==> config.mk <==
export PLATFORM = asap7
export DESIGN_NAME = pwm_capture
export DESIGN_NICKNAME = d
export VERILOG_FILES = /design/src/rtl/pwm_capture.sv
export SDC_FILE = /design/constraint.sdc
export NUM_CORES = 1
export LEC_CHECK = 0
export CAP_MARGIN = 25
export CORE_ASPECT_RATIO = 1.1
export CORE_MARGIN = 1
export CORE_UTILIZATION = 27
export CORNER = BC
export CTS_BUF_LIST = BUFx2_ASAP7_75t_R
export DETAILED_ROUTE_END_ITERATION = 16
export DONT_BUFFER_PORTS = 1
export HOLD_SLACK_MARGIN = 15.0
export PLACE_DENSITY = 0.43
export SLEW_MARGIN = 20
export SYNTH_ARGS = -nofsm -noshare
export SYNTH_HDL_FRONTEND = slang
export SYNTH_SLANG_ARGS = --single-unit
==> constraint.sdc <==
# times in ps, capacitances in fF
create_clock -name clk -period 250 [get_ports clk]
set_clock_uncertainty 20 [all_clocks]
set_input_delay 50 -clock clk [delete_from_list [all_inputs] [get_ports clk]]
set_output_delay 50 -clock clk [all_outputs]
set_load 1 [all_outputs]
==> src/rtl/pwm_capture.sv <==
// pwm_capture: receive-side PWM decoder.
// Measures the high time and the period between successive rising edges of an
// asynchronous PWM input and reports an 8-bit pulse-width code. A missing edge
// for TIMEOUT cycles reports the stuck level as 8'hFF (high) or 8'h00 (low).
// Optional build macro PWM_CAPTURE_GLITCH_FILTER_EN inserts a 3-sample stability
// filter ahead of edge detection so that pulses shorter than 3 cycles are ignored.
module pwm_capture #(
   parameter int PERIOD     = 256,
   parameter int PERIOD_TOL = 2,
   parameter int TIMEOUT    = 512
) (
   input  logic       clk,
   input  logic       rst,
   input  logic       pulse_in,
   output logic [7:0] width_out,
   output logic       valid,
   output logic       locked,
   output logic       period_err
);

   localparam int CW = $clog2(TIMEOUT + 1);
   localparam logic [CW-1:0]        TMAX  = CW'(TIMEOUT);
   localparam logic [CW-1:0]        ONE   = CW'(1);
   localparam logic [CW-1:0]        H_MAX = CW'(256);
   localparam logic signed [CW+1:0] PER_S = (CW+2)'(PERIOD);
   localparam logic signed [CW+1:0] TOL_S = (CW+2)'(PERIOD_TOL);

   typedef enum logic [1:0] {IDLE, MEASURE, STUCK} state_t;

   // Saturating increment: counters stop at TIMEOUT and never wrap.
   function automatic logic [CW-1:0] inc_sat(input logic [CW-1:0] c);
      if (c == TMAX) return c;
      else           return c + ONE;
   endfunction

   // Period acceptance window PERIOD +/- PERIOD_TOL, both ends inclusive.
   function automatic logic in_tol(input logic [CW-1:0] p);
      logic signed [CW+1:0] d;
      d = $signed({2'b00, p}) - PER_S;
      return (d <= TOL_S) && (d >= -TOL_S);
   endfunction

   // High count 1..256 maps to code 0..255; longer highs clamp to full scale.
   function automatic logic [7:0] sat_code(input logic [CW-1:0] h);
      if (h > H_MAX) return 8'hFF;
      else           return 8'(h - ONE);
   endfunction

   logic meta_q, ps_q;
   logic lvl, lvl_prev, rise, fall;

   // Two-flop synchronizer for the asynchronous PWM input.
   always_ff @(posedge clk or posedge rst) begin
      if (rst) begin
         meta_q <= 1'b0;
         ps_q   <= 1'b0;
      end else begin
         meta_q <= pulse_in;
         ps_q   <= meta_q;
      end
   end

`ifdef PWM_CAPTURE_GLITCH_FILTER_EN
   logic       filt_q, filt_d;
   logic [1:0] stab_q, stab_d;

   // Stability filter: adopt the synchronized level after 3 consecutive differing samples.
   always_comb begin
      filt_d = filt_q;
      stab_d = 2'd0;
      if (ps_q != filt_q) begin
         if (stab_q == 2'd2) filt_d = ps_q;
         else                stab_d = stab_q + 2'd1;
      end
   end

   // Filter state registers.
   always_ff @(posedge clk or posedge rst) begin
      if (rst) begin
         filt_q <= 1'b0;
         stab_q <= 2'd0;
      end else begin
         filt_q <= filt_d;
         stab_q <= stab_d;
      end
   end

   // Edges are taken from the filter decision itself, so each edge is delayed by 2 cycles.
   assign lvl      = filt_d;
   assign lvl_prev = filt_q;
`else
   logic ps_dly_q;

   // One-cycle delayed copy of the synchronized level for edge detection.
   always_ff @(posedge clk or posedge rst) begin
      if (rst) ps_dly_q <= 1'b0;
      else     ps_dly_q <= ps_q;
   end

   assign lvl      = ps_q;
   assign lvl_prev = ps_dly_q;
`endif

   assign rise = lvl & ~lvl_prev;
   assign fall = ~lvl & lvl_prev;

   state_t          state_q, state_d;
   logic [CW-1:0]   period_q, period_d;
   logic [CW-1:0]   high_q, high_d;
   logic [7:0]      width_q, width_d;
   logic            valid_q, valid_d;
   logic            locked_q, locked_d;
   logic            perr_q, perr_d;

   // Next-state, counter and output decode; a rise always wins over a timeout.
   always_comb begin
      state_d  = state_q;
      period_d = inc_sat(period_q);
      high_d   = high_q;
      width_d  = width_q;
      valid_d  = 1'b0;
      locked_d = locked_q;
      perr_d   = 1'b0;
      case (state_q)
         IDLE: begin
            if (rise) begin
               period_d = ONE;
               high_d   = ONE;
               state_d  = MEASURE;
            end else if (period_q == TMAX) begin
               state_d  = STUCK;
               width_d  = lvl ? 8'hFF : 8'h00;
               valid_d  = 1'b1;
               locked_d = 1'b0;
            end
         end
         MEASURE: begin
            if (lvl) high_d = inc_sat(high_q);
            if (rise) begin
               if (in_tol(period_q)) begin
                  width_d  = sat_code(high_q);
                  valid_d  = 1'b1;
                  locked_d = 1'b1;
               end else begin
                  perr_d   = 1'b1;
                  locked_d = 1'b0;
               end
               period_d = ONE;
               high_d   = ONE;
            end else if (period_q == TMAX) begin
               state_d  = STUCK;
               width_d  = lvl ? 8'hFF : 8'h00;
               valid_d  = 1'b1;
               locked_d = 1'b0;
            end
         end
         STUCK: begin
            if (rise) begin
               period_d = ONE;
               high_d   = ONE;
               state_d  = MEASURE;
            end else if (fall) begin
               period_d = ONE;
               state_d  = IDLE;
            end
         end
         default: state_d = IDLE;
      endcase
   end

   // State, counter and output registers; reset discards any partial measurement.
   always_ff @(posedge clk or posedge rst) begin
      if (rst) begin
         state_q  <= IDLE;
         period_q <= '0;
         high_q   <= '0;
         width_q  <= 8'h00;
         valid_q  <= 1'b0;
         locked_q <= 1'b0;
         perr_q   <= 1'b0;
      end else begin
         state_q  <= state_d;
         period_q <= period_d;
         high_q   <= high_d;
         width_q  <= width_d;
         valid_q  <= valid_d;
         locked_q <= locked_d;
         perr_q   <= perr_d;
      end
   end

   assign width_out  = width_q;
   assign valid      = valid_q;
   assign locked     = locked_q;
   assign period_err = perr_q;

endmodule

### Yosys cells after proc, flatten, opt, wreduce, memory -nomap -nowiden

Cells that the tools add are included.

| storage, ports and cells | value |
|---|---|
| register bits after elaboration | 36 |
| input bits | 3 |
| output and inout bits | 11 |

| cells by class | value |
|---|---|
| add/sub/neg operators | 4 |
| magnitude comparators | 3 |
| equality and inequality tests | 11 |
| muxes and demuxes | 35 |
| bitwise logic cells | 4 |
| reductions and logical operators | 10 |

Operators by type and width:

| kind | number |
|---|---|
| $mux 10 | 8 |
| $mux 8 | 6 |
| $pmux 10 s2 | 2 |
| $add 10x1->10 const B | 2 |
| $eq 10x10->1 const B | 2 |
| $pmux 8 s2 | 1 |
| $ne 3x3->1 const B | 4 |
| $ge 11x2->1 const B | 1 |
| $le 11x3->1 const B | 1 |
| $sub 10x9->11 const B | 1 |
| $gt 10x9->1 const B | 1 |
| $mux 1 | 10 |
| $mux 2 | 5 |
| $sub 8x1->8 const B | 1 |
| $pmux 2 s3 | 1 |
| $ne 2x2->1 const B | 2 |
| $pmux 1 s2 | 2 |
| $reduce_and 2->1 | 2 |
| $reduce_and 4->1 | 1 |
| $reduce_bool 2->1 | 2 |
| $reduce_or 2->1 | 2 |
| $reduce_and 3->1 | 1 |
| $and 1x1->1 | 2 |
| $eq 2x1->1 const B | 1 |
| 5 further kinds | 6 |

### Logic depth before layout (Yosys ltp)

Gate-level depths: netlist of the first run.

| logic depth | value |
|---|---|
| word-level depth | 6 |
| mapped depth | 7 |
| depth with buffers taken out | 6 |

### Worst setup path before layout of the first run

OpenSTA, ideal clock, no wires.

| timing | value |
|---|---|
| path type | reg2reg |
| start point | register high_q[3] |
| end point | register high_q[8] |
| setup time | 14.9 ps |
| data arrival time | 184.0 ps |
| data required time | 215.1 ps |
| setup slack | 31.0 ps |
| stages on the path, launching flop included | 7 |
| path through | DFFASRHQNx1 -> AND4x2 -> AND5x2 -> OR3x1 -> BUFx2 -> OR4x1 -> NAND2x1 |

| on the way | value |
|---|---|
| cells in the longest elaborated chain, start to end | 5 |

RTL lines:

| item | RTL line | source |
|---|---|---|
| from (decl) | 109 | `logic [CW-1:0] high_q, high_d;` |
| from (signal assigned) | 184 | `high_q <= high_d;` |
| $add 10x1->10 | 33 | `else return c + ONE;` |
| $mux 10 | 32 | `if (c == TMAX) return c;` |
| $mux 10 | 138 | `if (lvl) high_d = inc_sat(high_q);` |
| $mux 10 | 139 | `if (rise) begin` |
| $pmux 10 s2 | 124 | `case (state_q)` |

Several ways; a longest one is shown, not always the timed one. The select of a mux whose other input is x is not followed.
A chain may end at the register's enable or synchronous reset.

### Worst setup path in the final report of the first run

| timing | value |
|---|---|
| start point | register period_q[3] |
| end point | register width_q[3] (netlist: width_out[3]) |

| on the way | value |
|---|---|
| cells in the longest elaborated chain, start to end | 5 |

RTL lines:

| item | RTL line | source |
|---|---|---|
| from (decl) | 108 | `logic [CW-1:0] period_q, period_d;` |
| from (signal assigned) | 183 | `period_q <= period_d;` |
| $sub 10x9->11 | 39 | `d = $signed({2'b00, p}) - PER_S;` |
| $le 11x3->1 / $ge 11x2->1 (equally long branches) | 40 | `return (d <= TOL_S) && (d >= -TOL_S);` |
| $logic_and 1x1->1 | 40 |  |
| $ne 3x3->1 (no line) | n/a |  |
| $reduce_and 3->1 (no line) | n/a |  |
| to (signal assigned) | 185 | `width_q <= width_d;` |
| to (decl) | 110 | `logic [7:0] width_q, width_d;` |

Several ways; a longest one is shown, not always the timed one. The select of a mux whose other input is x is not followed.

==> results of run 1 <==
-- flip-flops by register name, indices dropped and copies added (netlist names) --
signal,count
period_err,1
width_out,8
lvl,1
valid,1
meta_q,1
locked,1
lvl_prev,1
state_q,2
high_q,10
period_q,10
-- through the flow --
stage | setup slack, ps | instances | area (µm²)
after floorplan | 31.0 | 261 | 33.1
after global placement | 26.3 | 346 | 35.8
after detailed placement | 24.9 | 346 | 35.8
after CTS | 20.8 | 361 | 36.9
after global routing | 15.7 | 361 | 36.9
final | 21.5 | 361 | 36.9
-- path summary, 6_finish.rpt --
path,end,cells past startpoint,slack (ps),start
hold reg to reg,width_out[1]$_DFFE_PP0P_,1,18,width_out[1]$_DFFE_PP0P_
max in group asynchronous,width_out[6]$_DFFE_PP0P_,4,138,rst
setup reg to reg,width_out[3]$_DFFE_PP0P_,5,21,period_q[3]$_DFF_PP0_
setup / recovery,width_out[3]$_DFFE_PP0P_,5,21,period_q[3]$_DFF_PP0_
hold / removal,width_out[1]$_DFFE_PP0P_,1,18,width_out[1]$_DFFE_PP0P_
min in group asynchronous,high_q[4]$_DFFE_PP0P_,3,21,rst
-- report_power, final --
group / switching (mW) / internal (mW) / total, mW
registers: 0.0421 / 0.211 / 0.253
clock network: 0.0698 / 0.0334 / 0.103
logic: 0.0996 / 0.105 / 0.204
-- worst reg2reg max path: stages (launching register included) --
cell and delay, ps:
DFFASRHQNx1 56, OR4x1 30, OR5x1 42, AND3x2 22, OR4x1 33, AOI22x1 13
-- final cells by class --
| class | instances | area (µm²) | area share |
|---|---|---|---|
| clock inverter | 1 | 0.0583 | 0.00158 |
| timing repair buffer | 24 | 2.04 | 0.0553 |
| tap | 82 | 2.39 | 0.0648 |
| sequential | 36 | 13.6 | 0.370 |
| multi-input combinational | 146 | 15.4 | 0.418 |
| inverter | 30 | 1.34 | 0.0363 |
| tie | 36 | 1.57 | 0.0427 |
| clock buffer | 6 | 0.437 | 0.0119 |
-- cell families after synthesis --
| kind of cell | Yosys count |
|---|---|
| AO/OA/AOI/OAI | 54 |
| other | 1 |
| XOR/XNOR | 7 |
| flip-flops | 36 |
| AND/OR/NAND/NOR | 85 |
| buffers and inverters | 43 |
-- layer usage --
metal	track usage	up-vias	wire [µm]
M1	-	858	-
M2	0.113	1207	272
M3	0.0938	73	297
M4	0.0140	10	27
M5	0.0135	0	11
M6	0	0	0
M7	0	-	0
-- placed cells by master, fill, tap and decap left out, types with 2 or more instances in the layout --
master,Yosys,routed
XNOR2x2,2,2
OR5x1,5,5
AND5x1,3,3
AO32x1,2,2
AND2x2,8,8
NAND2x1,15,15
BUFx2,9,14
INVx2,2,3
AOI21x1,5,5
NOR2x1,3,3
OR4x1,5,5
OA211x2,4,4
AOI22x1,4,4
OR3x1,15,15
AO21x1,15,15
INVx1,28,28
OAI21x1,13,13
XOR2x2,4,4
AND3x1,11,11
DFFASRHQNx1,36,36
OR2x2,4,4
TIEHIx1,1,36
AND4x1,10,10
NAND3x1,2,2
BUFx3,2,15
OA21x2,9,9
==> implementation parameters, run 1 <==
Parameter                              Value

Status
  Outcome ... finished clean

Layout
  Growth of design area from synthesis to finish ... 16.9%
  Final-layout fill cell count ... 573
  Final Core Density ... 0.325
  Diodes inserted ... 0
  Proportion of layout cells with a drive suffix above 1 ... 0.240
  Nets ... approximately 280

Floorplanning
  DIE AREA ... 164 µm²
  # rows ... 41
  Count of boundary I/O pins ... 14
  Die Y ... 13.3 µm
  X dimension of the die ... about 12 µm
  Core area ... between 100 and 150 µm²
  Starting density of the core ... 0.278

Min path
  Path category of the worst min-delay check ... register to register

Setup path
  Kind of start point of the critical path ... register
  Worst path max stage delay ... between 50 and 60 ps
  Cells traversed along the worst timing path ... OR4x1 -> OR5x1 -> AND3x2 -> OR4x1 -> AOI22x1
  Required time worst endpoint ... between 200 and 300 ps
  Critical path buffer and inverter count ... 0
  Crit Path Class ... register to register
  Slowest cell on crit path ... DFFASRHQNx1
  Arrival time of data at the critical path endpoint ... 234 ps
  Endpoint type of the worst setup path ... register
  Largest delay share family, worst path ... simple AND/OR/NAND/NOR gates
  Critical path peak fanout ... 5
  Cell seen most often among critical-path stages ... OR4x1

Synth
  Cells after Synth ... ~230
  Complex-gate fraction of the synthesized area ... 0.188
  Number of warnings issued by yosys ... 1
  Synth cell types ... 34
  Top-area cell type share of the netlist area ... 0.432
  Cell types occupying the most area after synthesis ... DFFASRHQNx1, OAI21x1, AO21x1
  Adder-cell share of the synthesized area ... 0
  Synthesized flop and latch total ... 36
  Most frequent cells after synthesis ... DFFASRHQNx1, INVx1, AO21x1, NAND2x1, OR3x1
  Dominant cell by count in the synthesized netlist ... DFFASRHQNx1
  Dominant combinational cell family by area after synthesis ... simple AND/OR/NAND/NOR gates
  Sequential fraction of the synthesis area ... 0.432
  Area share of xor/xnor cells in the synthesized design ... 0.0360
  Average footprint of a synthesized cell ... 0.140 µm²
  Main synth FF type ... DFFASRHQNx1
  Synth async-reset ratio ... 1.00
  Cell taking the most area after synthesis ... DFFASRHQNx1
  Simple-gate portion of the synthesized area ... 0.265
  Synth Cell Area ... about 32 µm²

Global route
  Global Route Usage Sum ... 0.0479
  Pin count of the biggest net entering global routing ... 23
  Number of global-route vias before repair ... ~2,000
  Global-route wire length before repair ... ~1000 µm
  Congestion Overflow GR ... 0

STA
  Final period utilization ... 0.914
  Pin slew with the least headroom to its limit ... just over 90 ps
  Hold Violations, Final ... 0
  Sum of negative setup slack ... 0 ps
  Worst relative slew slack ... 0.715
  Highest attainable clock frequency ... ~4400 MHz
  Number of pins with negative max-slew slack in the final report ... 0
  Clock period minus worst slack ... 229 ps
  Final-layout worst hold slack ... 18.2 ps
  Final count of negative-setup-slack endpoints ... 0
  Setup repair after global routing missed its margin ... false

CTS
  Number of resized instances in the post-cts repair step ... 0
  Clk sinks ... 36
  Post-CTS Setup Bufs ... 0
  Max H-tree Level ... 2
  CTS Hold Buffers Added ... 8
  Clock tree from TritonCTS ... built
  Max clock buf depth ... 2
  Total CTS buffers ... 5
  Worst-skew pair later-pin latency ... about 39 ps
  Clock slew seen by the registers of the worst setup and hold paths ... ~24 ps
  Clock Root Buffer ... BUFx2

Routing
  Detailed Route WL ... ~610 µm
  Via count of the routed design ... between 2,000 and 2,500
  DR WL/cell ... around 1.7 µm
  Post-detailed-route DRC marker count ... 0
  Antenna-violating nets left ... 0
  Average via count per standard cell ... just under 6
  Detailed Routing Iterations Pass 1 ... 4
  Initial detailed-routing violation count ... 52

Power
  Overall power of the completed layout ... 0.560 mW
  Power density normalized to cell area ... between 15,000 and 20,000 nW/µm²
  Max VDD drop ... 4.76 mV
  Static power due to leakage ... 18.3 nW

Placement
  Number of buffers added on ports ... 0
  Detailed placer's ending HPWL ... approximately 460 µm
  Weighted congestion at the end of routability-driven global placement ... ~0.55

Run
  Number of maximum-capacitance violations ... 0
Power figures use the tool's default switching activity.
==> inputs of run 2 (changes only) <==
--- a/config.mk
+++ b/config.mk
@@ -8,14 +8,14 @@
 export CAP_MARGIN = 25
 export CORE_ASPECT_RATIO = 1.1
 export CORE_MARGIN = 1
-export CORE_UTILIZATION = 27
+export CORE_UTILIZATION = 43
 export CORNER = BC
 export CTS_BUF_LIST = BUFx2_ASAP7_75t_R
 export DETAILED_ROUTE_END_ITERATION = 16
 export DONT_BUFFER_PORTS = 1
 export HOLD_SLACK_MARGIN = 15.0
-export PLACE_DENSITY = 0.43
-export SLEW_MARGIN = 20
+export PLACE_DENSITY = 0.6
+export SLEW_MARGIN = 40
 export SYNTH_ARGS = -nofsm -noshare
 export SYNTH_HDL_FRONTEND = slang
 export SYNTH_SLANG_ARGS = --single-unit
==> run 2 against run 1 <==
Die area shrank 32%. Cell count shrank 5.5%. Clock power is essentially flat. Sequential power about the same. Combinational power decreased by 2%. Register-to-register slack worse by 2 ps. Total power is 1.5% lower. Critical path type unchanged. Largest cell class unchanged.
==> implementation parameters, run 2 (same netlist as run 1, synthesis figures left out) <==
Parameter                              Value

Layout
  Diodes inserted ... 0
  Growth of design area from synthesis to finish ... 14.5%
  Commonest non-fill, non-tap cells in the layout ... DFFASRHQNx1, TIEHIx1, INVx1, BUFx3
  Proportion of layout cells with a drive suffix above 1 ... 0.235
  Nets ... between 200 and 300

STA
  Final count of negative-setup-slack endpoints ... 0
  Setup repair after global routing missed its margin ... false
  Pin slew with the least headroom to its limit ... 83.4 ps
  Final-layout worst hold slack ... 16.0 ps
  Final period utilization ... 0.923
  Highest attainable clock frequency ... about 4300 MHz
  Hold Violations, Final ... 0
  Number of pins with negative max-slew slack in the final report ... 0
  Min setup slack post-route ... between 15 and 20 ps
  Sum of negative setup slack ... 0 ps
  Worst relative slew slack ... 0.739
  Clock period minus worst slack ... roughly 230 ps

Routing
  Average via count per standard cell ... about 6.3
  Detailed Routing Iterations Pass 1 ... 4
  Total length of routed M3 wires ... 264 µm
  Top Metal Used ... M5
  WL M2 ... 221 µm
  Detailed Route WL ... about 530 µm
  Post-detailed-route DRC marker count ... 0
  DR WL/cell ... 1.56 µm
  Initial detailed-routing violation count ... 58
  Length of routed M4 wiring ... 33 µm
  Via count of the routed design ... roughly 2,100
  Antenna-violating nets left ... 0

Setup path
  Arrival time of data at the critical path endpoint ... approximately 240 ps
  Worst Setup SP ... period_q[3]$_DFF_PP0_
  Capture point of the worst reg-to-reg path ... width_out[5]$_DFFE_PP0P_
  Cells traversed along the worst timing path ... OR4x1 -> OR5x1 -> AND3x2 -> OR4x1 -> AOI22x1
  Worst path max stage delay ... approximately 57 ps
  Cell seen most often among critical-path stages ... OR4x1
  Critical path peak fanout ... 5
  Worst Setup EP ... width_out[5]$_DFFE_PP0P_
  Crit Path Class ... register to register
  Slowest cell on crit path ... DFFASRHQNx1
  Required time worst endpoint ... 255 ps
  Endpoint type of the worst setup path ... register
  R2r worst-path depth ... 5
  FF-to-FF Start ... period_q[3]$_DFF_PP0_
  Kind of start point of the critical path ... register
  Setup slack, reg-to-reg ... ~19 ps

Global route
  Congestion Overflow GR ... 0
  Pin count of the biggest net entering global routing ... 37
  Global Route Usage Sum ... 0.0621
  Global-route wire length before repair ... between 900 and 1000 µm
  Number of global-route vias before repair ... around 1,900

Status
  Outcome ... finished clean

Placement
  Worst slack, placed ... 24.0 ps
  Weighted congestion at the end of routability-driven global placement ... ~0.55
  Detailed placer's ending HPWL ... 404 µm
  Number of buffers added on ports ... 0

Floorplanning
  Core area ... ~70 µm²
  Count of boundary I/O pins ... 14
  # rows ... 32
  Die Y ... 11.0 µm
  X dimension of the die ... just over 10 µm
  DIE AREA ... approximately 110 µm²
  Starting density of the core ... 0.451

CTS
  Clock Root Buffer ... BUFx2
  Clock tree from TritonCTS ... built
  Clk sinks ... 36
  Max H-tree Level ... 2
  Number of resized instances in the post-cts repair step ... 0
  Post-CTS Setup Bufs ... 0
  Clock slew seen by the registers of the worst setup and hold paths ... 23 ps
  Worst-skew pair later-pin latency ... 38 ps
  Max clock buf depth ... 2
  Total CTS buffers ... 5

Power
  Power density normalized to cell area ... 15,300 nW/µm²
  Max VDD drop ... 3.09 mV
  Overall power of the completed layout ... between 0.5 and 0.6 mW
  Static power due to leakage ... ~18 nW

Run
  Number of maximum-capacitance violations ... 0

Min path
  Path category of the worst min-delay check ... input pin to asynchronous set/reset pin
==> run 2: cell types whose count changed in the layout (fill, tap and decap cells not counted) <==
| cell | previous run | this run |
|---|---|---|
| BUFx2 | 14 | 11 |
| INVx2 | 3 | 4 |
| BUFx6f | 1 | 0 |
| BUFx3 | 15 | 16 |
==> run 2: report_power, final <==
part / internal, mW / switching (mW) / leakage [nW] / total (mW)
Clock: 0.0298 / 0.0703 / 0.283 / 0.100
Sequential: 0.211 / 0.0419 / 3.90 / 0.253
Combinational: 0.103 / 0.0968 / 14.0 / 0.199
Total: 0.343 / 0.209 / 18.2 / 0.552
==> run 2: worst min path at each step <==
| stage | startpoint | to | slack (ps) | depth (start not counted) |
|---|---|---|---|---|
| floorplan | meta_q$_DFF_PP0_ | lvl$_DFF_PP0_ | 11 | 1 |
| global placement | meta_q$_DFF_PP0_ | lvl$_DFF_PP0_ | 11 | 1 |
| global route | rst | state_q[1]$_DFFE_PP0P_ | 16 | 3 |
| CTS | rst | meta_q$_DFF_PP0_ | 15 | 3 |
| detailed placement | meta_q$_DFF_PP0_ | lvl$_DFF_PP0_ | 12 | 1 |
| finish | rst | state_q[1]$_DFFE_PP0P_ | 16 | 3 |
==> run 2: per-stage QoR <==
step           cells  utilization  area (µm²)
2_1_floorplan    261            -        33.1
3_3_place_gp     328        0.504        35.2
3_5_place_dp     328        0.504        35.2
4_1_cts          341        0.517        36.2
5_1_grt          341        0.517        36.2
6_report         341        0.517        36.2
==> run 2: worst max-delay path: cells and delay by family, from the launching register on <==
kind / cells / cell delay (ps)
DFF: 1 / 57
and+or+nand+nor: 4 / 126
AOI/OAI and AO/OA: 1 / 13
==> run 2: cell type report <==
cell class                      instances  area, µm²
Inverter                               30       1.34
Fill cell                             393       33.8
Clock inverter                          2      0.117
Tie cell                               36       1.57
Timing Repair Buffer                   22       1.84
Sequential cell                        36       13.6
Tap cell                               64       1.87
Clock buffer                            5      0.365
Multi-Input combinational cell        146       15.4
==> run 2: timing repair <==
| action | 4_1_cts | 5_1_grt |
|---|---|---|
| hold buffers | 6 | 0 |
| setup endpoints to repair | 0 | 0 |
| endpoints found under the hold margin | 38 | 0 |
==> run 2: layer usage <==
metal  up-vias  GRT usage
M2        1195      0.143
M4          11     0.0171
M1         854          -
M7           -          0
M6           0          0
M5           0     0.0186
M3          77      0.125
==> inputs of run 3 (changes only) <==
--- a/config.mk
+++ b/config.mk
@@ -8,13 +8,13 @@
 export CAP_MARGIN = 25
 export CORE_ASPECT_RATIO = 1.1
 export CORE_MARGIN = 1
-export CORE_UTILIZATION = 43
+export CORE_UTILIZATION = 30
 export CORNER = BC
 export CTS_BUF_LIST = BUFx2_ASAP7_75t_R
 export DETAILED_ROUTE_END_ITERATION = 16
 export DONT_BUFFER_PORTS = 1
 export HOLD_SLACK_MARGIN = 15.0
-export PLACE_DENSITY = 0.6
+export PLACE_DENSITY = 0.46
 export SLEW_MARGIN = 40
 export SYNTH_ARGS = -nofsm -noshare
 export SYNTH_HDL_FRONTEND = slang
==> constraint.sdc (replaced) <==
# times in ps, capacitances in fF
create_clock -name clk -period 260 [get_ports clk]
set_clock_uncertainty 20 [all_clocks]
set_input_delay 52 -clock clk [delete_from_list [all_inputs] [get_ports clk]]
set_output_delay 52 -clock clk [all_outputs]
set_load 1 [all_outputs]
==> run 3 against run 2 <==
Maximum frequency decreased by 0.89%. First-iteration DRC count decreased by 26%. Highest routed layer unchanged. Combinational power decreased by 9%. Die area increased by 35%. Global-route usage decreased by 1.2 points. Clock power increased by 7%.
==> implementation parameters, run 3 (same netlist as run 1, synthesis figures left out) <==
Parameter                              Value

Status
  Outcome ... finished clean

Global route
  Routing layer with the top usage in global route ... M2
  Pin count of the biggest net entering global routing ... 23
  GR M4 Demand/Resource ... 0.0167
  Global-route wire length before repair ... between 900 and 1000 µm
  Fraction of M3 tracks used by global routing ... 0.0977
  Global routing usage on M2 ... 0.116
  Global Route Usage Sum ... 0.0505
  Congestion Overflow GR ... 0
  Number of global-route vias before repair ... between 1,500 and 2,000

STA
  Worst relative slew slack ... 0.817
  Pin slew with the least headroom to its limit ... between 50 and 60 ps
  Highest attainable clock frequency ... about 4300 MHz
  Clock period minus worst slack ... around 230 ps
  Final-layout worst hold slack ... 18.6 ps
  Setup repair after global routing missed its margin ... false
  Hold Violations, Final ... 0
  Min setup slack post-route ... approximately 27 ps
  Final period utilization ... 0.895
  Number of pins with negative max-slew slack in the final report ... 0
  Final count of negative-setup-slack endpoints ... 0
  Sum of negative setup slack ... 0 ps

Floorplanning
  X dimension of the die ... 11.8 µm
  Core area ... approximately 100 µm²
  Count of boundary I/O pins ... 14
  DIE AREA ... 150 µm²
  # rows ... 39
  Starting density of the core ... 0.308
  Die Y ... about 13 µm

Routing
  Via count of the routed design ... 2,153
  Average via count per standard cell ... around 6.1
  DR WL/cell ... roughly 1.7 µm
  Detailed Routing Iterations Pass 1 ... 2
  Post-detailed-route DRC marker count ... 0
  Detailed Route WL ... 600 µm
  Antenna-violating nets left ... 0
  Initial detailed-routing violation count ... 43

Setup path
  Endpoint type of the worst setup path ... register
  Setup slack, reg-to-reg ... 27 ps
  Crit Path Class ... register to register
  Critical path peak fanout ... 8
  Required time worst endpoint ... between 200 and 300 ps
  FF-to-FF Start ... high_q[3]$_DFFE_PP0P_
  Capture point of the worst reg-to-reg path ... high_q[8]$_DFFE_PP0P_
  Worst Setup EP ... high_q[8]$_DFFE_PP0P_
  Arrival time of data at the critical path endpoint ... approximately 240 ps
  R2r worst-path depth ... 5
  Kind of start point of the critical path ... register
  Worst Setup SP ... high_q[3]$_DFFE_PP0P_

Run
  Number of maximum-capacitance violations ... 0

CTS
  Worst-skew pair later-pin latency ... slightly below 40 ps
  Number of resized instances in the post-cts repair step ... 0
  Clock tree from TritonCTS ... built
  Total CTS buffers ... 5
  Max H-tree Level ... 2
  Post-CTS Setup Bufs ... 0
  Clk sinks ... 36
  Max clock buf depth ... 2
  Clock slew seen by the registers of the worst setup and hold paths ... roughly 26 ps
  Clock Root Buffer ... BUFx2

Power
  Static power due to leakage ... 17.8 nW
  Sequential share of power ... 0.462
  Internal Power ... 0.333 mW
  Power density normalized to cell area ... 14,700 nW/µm²
  Overall power of the completed layout ... around 0.54 mW
  Switching share of power ... 0.379
  Logic pwr share ... 0.338
  Power dissipated by switching net loads ... between 0.2 and 0.25 mW
  Relative contribution of the clock network to total power ... 0.200
  Max VDD drop ... just under 4 mV

Layout
  Growth of design area from synthesis to finish ... 15.6%
  Final-layout fill cell count ... 517
  Sequential cell area ... roughly 14 µm²
  Final Core Density ... 0.357
  Proportion of layout cells with a drive suffix above 1 ... 0.232
  Commonest non-fill, non-tap cells in the layout ... DFFASRHQNx1, TIEHIx1, INVx1, BUFx2
  Combined area of the multi-input logic cells ... ~15 µm²
  Final std cell area, no fill ... about 36 µm²
  Nets ... between 200 and 300
  Final cell count without fillers ... 354
  Diodes inserted ... 0

Placement
  Worst slack, placed ... 31.5 ps
  Detailed placer's ending HPWL ... around 450 µm
  Placed standard-cell area ... roughly 35 µm²
  Number of instances in the placed design ... about 340
  Weighted congestion at the end of routability-driven global placement ... ~0.52
  Number of buffers added on ports ... 0

Min path
  Path category of the worst min-delay check ... register to register
==> run 3: changes by cell type in the layout (fill, tap and decap cells not counted) <==
cell,delta
BUFx2,+5
BUFx3,-6
BUFx6f,+1
INVx2,-1
==> run 3: final cells by class <==
| type | instances | share of cell area |
|---|---|---|
| multi-input combinational | 146 | 0.422 |
| sequential | 36 | 0.374 |
| tap | 78 | 0.0623 |
| timing repair buffer | 20 | 0.0459 |
| tie | 36 | 0.0431 |
| inverter | 30 | 0.0368 |
| clock buffer | 7 | 0.0140 |
| clock inverter | 1 | 0.00160 |
==> run 3: worst min path at each step <==
stage / cells past startpoint / slack, ps / startpoint / endpoint
2_1_floorplan: 1 / 11 / meta_q$_DFF_PP0_ / lvl$_DFF_PP0_
3_3_place_gp: 1 / 12 / meta_q$_DFF_PP0_ / lvl$_DFF_PP0_
3_5_place_dp: 1 / 12 / meta_q$_DFF_PP0_ / lvl$_DFF_PP0_
4_1_cts: 1 / 19 / width_out[0]$_DFFE_PP0P_ / width_out[0]$_DFFE_PP0P_
5_1_grt: 1 / 20 / width_out[5]$_DFFE_PP0P_ / width_out[5]$_DFFE_PP0P_
6_report: 1 / 19 / width_out[1]$_DFFE_PP0P_ / width_out[1]$_DFFE_PP0P_
==> run 3: worst max-delay path: stages, from the launching register on <==
cell and delay [ps]:
DFFASRHQNx1 61, AND4x2 28, AND5x2 25, OR3x1 40, OR4x1 34, NAND2x1 8
==> run 3: timing repair <==
action	4_1_cts	5_1_grt
hold buffers	9	0
endpoints found under the hold margin	16	0
endpoints found under the setup margin	0	0
==> run 3: power by group through the flow <==
stage / Combinational [mW] / Clock [mW] / Sequential, mW
floorplan: 0.178 / 0 / 0.240
global placement: 0.179 / 0 / 0.254
detailed placement: 0.180 / 0 / 0.253
CTS: 0.183 / 0.112 / 0.248
global route: 0.191 / 0.119 / 0.253
finish: 0.181 / 0.107 / 0.248
==> run 3: metal layers <==
layer | vias up | part of all wire | wire [µm]
M7 | - | 0 | 0
M6 | 0 | 0 | 0
M5 | 0 | 0.032 | 19
M4 | 14 | 0.062 | 37
M3 | 68 | 0.48 | 288
M2 | 1221 | 0.42 | 254
M1 | 850 | - | -
